$ cat src/rtl/cmp_pkg.sv
// Shared definitions for the registered magnitude comparator: one-hot result
// encoding ordered {G,E,L} and a one-hot legality check.
package cmp_pkg;

  localparam logic [2:0] CMP_LT = 3'b001;
  localparam logic [2:0] CMP_EQ = 3'b010;
  localparam logic [2:0] CMP_GT = 3'b100;

  function automatic logic cmp_is_onehot(input logic [2:0] res);
    return (res == CMP_LT) || (res == CMP_EQ) || (res == CMP_GT);
  endfunction

endpackage

$ cat src/rtl/cmp_core.sv
// Combinational magnitude compare of two WIDTH-bit operands, unsigned or
// two's-complement, producing the one-hot {gt, eq, lt} vector.
module cmp_core
  import cmp_pkg::*;
#(
  parameter int WIDTH  = 2,
  parameter bit SIGNED = 1'b0
) (
  input  logic [WIDTH-1:0] a,
  input  logic [WIDTH-1:0] b,
  output logic [2:0]       cmp
);

  logic [WIDTH-1:0] sign_flip;
  logic [WIDTH-1:0] a_key;
  logic [WIDTH-1:0] b_key;

  // Inverting the sign bit maps two's-complement order onto unsigned order,
  // so one unsigned compare serves both modes without widening operands.
  always_comb begin
    sign_flip            = '0;
    sign_flip[WIDTH-1]   = SIGNED;
  end

  assign a_key = a ^ sign_flip;
  assign b_key = b ^ sign_flip;

  // NOTE: every path assigns cmp, so no latch is inferred.
  always_comb begin
    if (a == b)             cmp = CMP_EQ;
    else if (a_key > b_key) cmp = CMP_GT;
    else                    cmp = CMP_LT;
  end

endmodule

$ cat src/rtl/two_bit_comparator.sv
// Registered magnitude comparator: captures a one-hot {G,E,L} result one cycle
// after each valid operand pair; results hold while idle.
module two_bit_comparator
  import cmp_pkg::*;
#(
  parameter int WIDTH  = 2,
  parameter bit SIGNED = 1'b0
) (
  input  logic             clk,
  input  logic             rst_n,
  input  logic             in_valid,
  input  logic [WIDTH-1:0] a,
  input  logic [WIDTH-1:0] b,
  output logic             out_valid,
  output logic             G,
  output logic             E,
  output logic             L
);

  logic [2:0] cmp_next;

  cmp_core #(
    .WIDTH  (WIDTH),
    .SIGNED (SIGNED)
  ) u_core (
    .a   (a),
    .b   (b),
    .cmp (cmp_next)
  );

  // NOTE: sequential state uses non-blocking assignments; the missing else on
  // in_valid is a clock-enabled hold on the flops, not a latch.
  always_ff @(posedge clk or negedge rst_n) begin
    if (!rst_n) begin
      out_valid <= 1'b0;
      {G, E, L} <= 3'b000;
    end else begin
      out_valid <= in_valid;
      if (in_valid) {G, E, L} <= cmp_next;
    end
  end

  a_result_onehot: assert property (@(posedge clk) disable iff (!rst_n)
    out_valid |-> cmp_is_onehot({G, E, L}));

endmodule

$ cat config.mk
export PLATFORM = asap7
export DESIGN_NAME = two_bit_comparator
export DESIGN_NICKNAME = d
export VERILOG_FILES = /design/src/rtl/cmp_pkg.sv /design/src/rtl/cmp_core.sv /design/src/rtl/two_bit_comparator.sv
export SDC_FILE = /design/constraint.sdc
export NUM_CORES = 1
export LEC_CHECK = 0
export ABC_AREA = 0
export BUFFER_PORTS_ARGS = -buffer_cell BUFx2_ASAP7_75t_R
export CORE_AREA = 1 1 5.1 5.3
export CORNER = TC
export DETAILED_ROUTE_END_ITERATION = 12
export DIE_AREA = 0 0 6.1 6.3
export GPL_TIMING_DRIVEN = 1
export SYNTH_ARGS = -nofsm -noshare
export SYNTH_HDL_FRONTEND = slang
export SYNTH_SLANG_ARGS = --single-unit
$ cat constraint.sdc
# times in ps, capacitances in fF
create_clock -name clk -period 210 [get_ports clk]
set_input_delay 21 -clock clk [delete_from_list [all_inputs] [get_ports clk]]
set_output_delay 21 -clock clk [all_outputs]
set_load 10 [all_outputs]
==> results.json, run 1 <==
{
  "status": "completed",
  "htree_levels": 1,
  "drcViolationCount": 0,
  "fin_skew_ps": 0,
  "grt.overflow.total": 0,
  "ys.warnings.count": 1,
  "synth_seq_cells": 4,
  "fin_tns_setup_ps": 0,
  "cp_slowest_cell": "DFFASRHQNx1",
  "pin_count": 11,
  "core_um2": 16.4,
  "post-cts-setup-buffers": 0,
  "viasPerCell": 3.44,
  "wire_per_inst_um": 0.761,
  "nets": 50,
  "gp_congestion": 0.457,
  "power_density_mw_per_mm2": 12300,
  "rsz0062_at_grt": "no",
  "synth_area_um2": 3.19,
  "crit_path_start": "E$_DFFE_PN0P_",
  "row_count": 15,
  "grt_max_degree": 6,
  "drt_iter0_drc": 2,
  "hold-worst-slack_ps": 9.53,
  "r2r-start": "G$_DFFE_PN0P_",
  "vias": 244,
  "final_antenna_net_count": 0,
  "antenna_cells": 0,
  "drv_slew": 0,
  "worstSetupStartpointType": "flop",
  "grt_first_pass_wirelength_um": 87,
  "worstSetupEndpointType": "output port",
  "cp.required_ps": 189,
  "area_delta_synth_final_pct": 68.0,
  "path_buf_inv": 2,
  "clock_latency_ps": 34,
  "grt_pass1_vias": 241,
  "firstDrtPassIters": 2,
  "cts_root_buf": "BUFx2",
  "grt_use_total": 0.0218,
  "die_x_um": 6.10,
  "crit_family": "buffers and inverters",
  "p_leak_nw": 2.93,
  "postSynthCellCount": 22,
  "syn_avg_cell_area_um2": 0.145,
  "clkTransAtPathRegs_ps": 10,
  "clockBufferDepth": 2,
  "nFillCells": 92,
  "crit_type": "flop to output port",
  "start_util": 0.195,
  "clock.fmax_mhz": 6140,
  "max_slew_margin": 0.842,
  "cts_hold_buf": 3,
  "max_cap_viol_count": 0,
  "cts_tree": "built",
  "cts_buffers": 3,
  "critPathMaxFanout": 2,
  "path_cells": "INVx1, BUFx2",
  "numPortBuffers": 10,
  "setup_viol": 0,
  "cp.arrival_ps": 142,
  "peakVddDrop_mv": 2.34,
  "hp-class": "input pin to async pin",
  "drive_gt1_frac": 0.488,
  "final_hold_viol_count": 0,
  "synth_sequential_area_ratio": 0.475,
  "cts_resized": 0,
  "worstMarginPinSlew_ps": 50.5,
  "wl_um": 54,
  "p_total_uw": 66.1,
  "dp_hpwl_um": 47.1,
  "finalCritPeriodShare": 0.776,
  "die-height_um": 6.30,
  "die_area_um2": 38.4,
  "max_stage_delay_ps": 53,
  "finalCriticalPeriod_ps": 163,
  "cts_sinks": 4,
  "ys_types": 12
}
## worst min-delay path, cell delays in order
cell,delay (ps)
BUFx2,13
BUFx2,16
BUFx2,21
## logic make-up (layout without fill, tap and decap cells)
family | after synthesis | after routing | share of synthesized area
simple gates | 1 | 1 | 0.0274
compound gates | 7 | 7 | 0.274
flops | 4 | 4 | 0.475
buf+inv | 7 | 23 | 0.100
xor+xnor | 2 | 2 | 0.110
other cells | 1 | 4 | 0.0137
## per-layer routing
| layer | GRT usage | part of all wire | wire (um) | vias to the layer above |
|---|---|---|---|---|
| M6 | 0 | 0 | 0 | 0 |
| M3 | 0.0252 | 0.31 | 17 | 16 |
| M2 | 0.0341 | 0.37 | 20 | 122 |
| M5 | 0.0250 | 0.074 | 4 | 0 |
| M1 | - | - | - | 100 |
| M7 | 0 | 0 | 0 | - |
| M4 | 0.0298 | 0.22 | 12 | 6 |
## cells in the mapped netlist, drive strengths merged
library cell  instances  area (um2)
OAI22                 1       0.146
INV                   7       0.321
XNOR2                 2       0.350
OA21                  1       0.102
AND3                  1      0.0875
AOI21                 1       0.117
AO22                  3       0.408
DFFASRHQN             4        1.52
AO21                  1       0.102
TIEHI                 1      0.0437
## final cells by class
type	instances	area, um2	area share
Inverter	7	0.321	0.0598
Multi-Input combinational cell	10	1.31	0.245
Clock buffer	3	0.219	0.0408
Timing Repair Buffer	13	0.948	0.177
Sequential cell	4	1.52	0.283
Tie cell	4	0.175	0.0326
Tap cell	30	0.875	0.163
## placed cells by master, fill, tap and decap left out, drive strengths merged
cell type / count
BUF: 16
INV: 7
DFFASRHQN: 4
TIEHI: 4
AO22: 3
XNOR2: 2
OA21: 1
OAI22: 1
AOI21: 1
AND3: 1
AO21: 1
## stage by stage
stage          worst slack [ps]  instance area [um2]   util  instances
6_report                   47.1                 5.37  0.327         71
5_1_grt                    40.1                 5.37  0.327         71
4_1_cts                    45.6                 5.37  0.327         71
3_5_place_dp               81.1                 4.93  0.300         65
3_3_place_gp               81.7                 4.93  0.300         65
2_1_floorplan              52.1                 3.32      -         25
## power by group
part	switching [mW]	internal [mW]
logic	0.0149	0.00818
registers	0.000548	0.0196
clock network	0.00861	0.0143
total	0.0240	0.0421
## registers in the layout, summed over array words and instances (netlist names)
signal	cells
E	1
G	1
L	1
out_valid	1
## worst paths after layout
path | endpoint | slack, ps | depth (start not counted)
max | E | 47 | 2
min | E$_DFFE_PN0P_ | 10 | 3
max reg2reg | G$_DFFE_PN0P_ | 102 | 2
min reg2reg | G$_DFFE_PN0P_ | 70 | 2
max in group asynchronous | L$_DFFE_PN0P_ | 185 | 3
min in group clk | out_valid$_DFF_PN0_ | 10 | 2
(Power assumes the default switching activity.)
==> inputs of run 2 (changes only) <==
==> constraint.sdc (replaced) <==
# times in ps, capacitances in fF
create_clock -name clk -period 147 [get_ports clk]
set_input_delay 14.7 -clock clk [delete_from_list [all_inputs] [get_ports clk]]
set_output_delay 14.7 -clock clk [all_outputs]
set_load 10 [all_outputs]
==> run 2 against run 1 <==
Critical path type unchanged; combinational power grew 77%; die area is the same; clock-buffer cell count is the same; register-to-register slack lost 82 ps; critical path depth is the same; wire length grew 7.4%; final area grew 9.5%; setup slack lost 46 ps; sequential cell count is the same; sequential share of layout area shrank 2.5 points; clock skew is the same; largest power group unchanged.
==> results.json, run 2 (synthesized netlist as in run 1, its figures left out) <==
{
  "status": "completed",
  "core_um2": 16.4,
  "cts_tree": "built",
  "area_delta_synth_final_pct": 84.0,
  "crit_path_start": "G$_DFFE_PN0P_",
  "firstDrtPassIters": 1,
  "mostFrequentLayoutCells": "12 x BUFx2, 4 x DFFASRHQNx1, 4 x TIEHIx1, 4 x INVx2, 4 x BUFx6f",
  "pwr-share-comb": 0.397,
  "grt.overflow.total": 0,
  "power_density_mw_per_mm2": 17600,
  "grt_max_degree": 6,
  "pwr-share-seq": 0.285,
  "cts_sinks": 4,
  "finalCritPeriodShare": 0.995,
  "hp-class": "input pin to async pin",
  "crit_type": "flop to output port",
  "setup_viol": 0,
  "drive_gt1_frac": 0.581,
  "grt_first_pass_wirelength_um": 90,
  "rsz0062_at_grt": "yes",
  "drv_slew": 0,
  "crit_family": "flip-flops",
  "wl_um": 58,
  "power.internal_uw": 66.8,
  "fin_cells": 73,
  "max_slew_margin": 0.908,
  "fin_skew_ps": 0,
  "p_total_uw": 103,
  "switching_share": 0.353,
  "wire_per_inst_um": 0.795,
  "cp.required_ps": 132,
  "cp_slowest_cell": "DFFASRHQNx1",
  "placedCellCount": 65,
  "nFillCells": 92,
  "critPathMaxFanout": 2,
  "pwr-share-clk": 0.317,
  "pre_cts_ws_ps": 25.1,
  "path_cells": "INVx2, BUFx6f",
  "numPortBuffers": 10,
  "final_hold_viol_count": 0,
  "worstSetupEndpointType": "output port",
  "clock_latency_ps": 34,
  "crit_cells": 2,
  "max_stage_delay_ps": 60,
  "drt_iter0_drc": 0,
  "max_cap_viol_count": 0,
  "grt_pass1_vias": 255,
  "die_x_um": 6.10,
  "fin_ws_ps": 0.768,
  "die-height_um": 6.30,
  "drcViolationCount": 0,
  "htree_levels": 1,
  "clkTransAtPathRegs_ps": 10,
  "worstSetupStartpointType": "flop",
  "vias": 270,
  "row_count": 15,
  "gp_congestion": 0.457,
  "pin_count": 11,
  "rr_worst_depth": 3,
  "post-route-util": 0.358,
  "p_switching_uw": 36.5,
  "cts_root_buf": "BUFx2",
  "nets": 52,
  "path_buf_inv": 2,
  "clockBufferDepth": 2,
  "dp_hpwl_um": 49.5,
  "start_util": 0.195,
  "viasPerCell": 3.70,
  "finalCriticalPeriod_ps": 146,
  "antenna_cells": 0,
  "grt_use_total": 0.0220,
  "p_leak_nw": 3.90,
  "clock.fmax_mhz": 6840,
  "cts_buffers": 3,
  "final_common_cell": "BUFx2",
  "worstMarginPinSlew_ps": 29.3,
  "cp.arrival_ps": 132,
  "final_antenna_net_count": 0,
  "die_area_um2": 38.4,
  "r2r-start": "L$_DFFE_PN0P_",
  "hold-worst-slack_ps": 3.16,
  "peakVddDrop_mv": 2.81
}
## run 2: cell count changes in the layout (fill, tap and decap cells not counted)
cell | before | now
BUFx2 | 16 | 12
BUFx6f | 0 | 4
INVx1 | 6 | 3
INVx2 | 1 | 4
BUFx3 | 0 | 2
## run 2: final timing paths
| kind | to | slack (ps) |
|---|---|---|
| setup / recovery | G | 0.8 |
| min in group clk | out_valid$_DFF_PN0_ | 4 |
| hold reg to reg | G$_DFFE_PN0P_ | 75 |
| setup reg to reg | L$_DFFE_PN0P_ | 20 |
| hold / removal | out_valid$_DFF_PN0_ | 3 |
| max in group asynchronous | L$_DFFE_PN0P_ | 128 |
## run 2: cell type report
cell class	instances	area, um2	share of cell area
Tie cell	4	0.175	0.0298
Tap cell	30	0.875	0.149
Multi-Input combinational cell	10	1.31	0.223
Sequential cell	4	1.52	0.258
Timing Repair Buffer	15	1.41	0.241
Clock buffer	3	0.219	0.0372
Inverter	7	0.365	0.0620
## run 2: layer usage
| metal | track usage | wire, um | up-vias |
|---|---|---|---|
| M1 | - | - | 106 |
| M4 | 0.0126 | 8 | 8 |
| M6 | 0 | 0 | 0 |
| M5 | 0.0359 | 5 | 0 |
| M2 | 0.0341 | 18 | 140 |
| M3 | 0.0301 | 24 | 16 |
| M7 | 0 | 0 | - |
## run 2: power by group through the flow
stage | sequential (mW) | clock (mW) | combinational, mW
2_1_floorplan | 0.0297 | 0 | 0.0225
3_3_place_gp | 0.0297 | 0 | 0.0321
3_5_place_dp | 0.0298 | 0 | 0.0322
4_1_cts | 0.0295 | 0.0329 | 0.0382
5_1_grt | 0.0296 | 0.0348 | 0.0424
6_report | 0.0295 | 0.0328 | 0.0410
## run 2: worst reg2reg max path, stage delays in order, from the launching register on
cell and delay [ps]:
DFFASRHQNx1 58, INVx2 14, BUFx3 18, AO22x2 21
## run 2: per-stage QoR
stage          area, um2  TNS [ps]
6_report            5.88         0
5_1_grt             5.88     -7.06
4_1_cts             5.64         0
3_5_place_dp        4.97         0
3_3_place_gp        4.97         0
2_1_floorplan       3.37         0
## run 2: timing repair
| action | 4_1_cts | 5_1_grt |
|---|---|---|
| pin swaps | 0 | 0 |
| hold buffers | 3 | 0 |
| cloned | 0 | 0 |
| hold endpoints to repair | 5 | 0 |
| gates resized for setup | 10 | 2 |
| setup buffers | 0 | 2 |
| setup endpoints to repair | 4 | 4 |
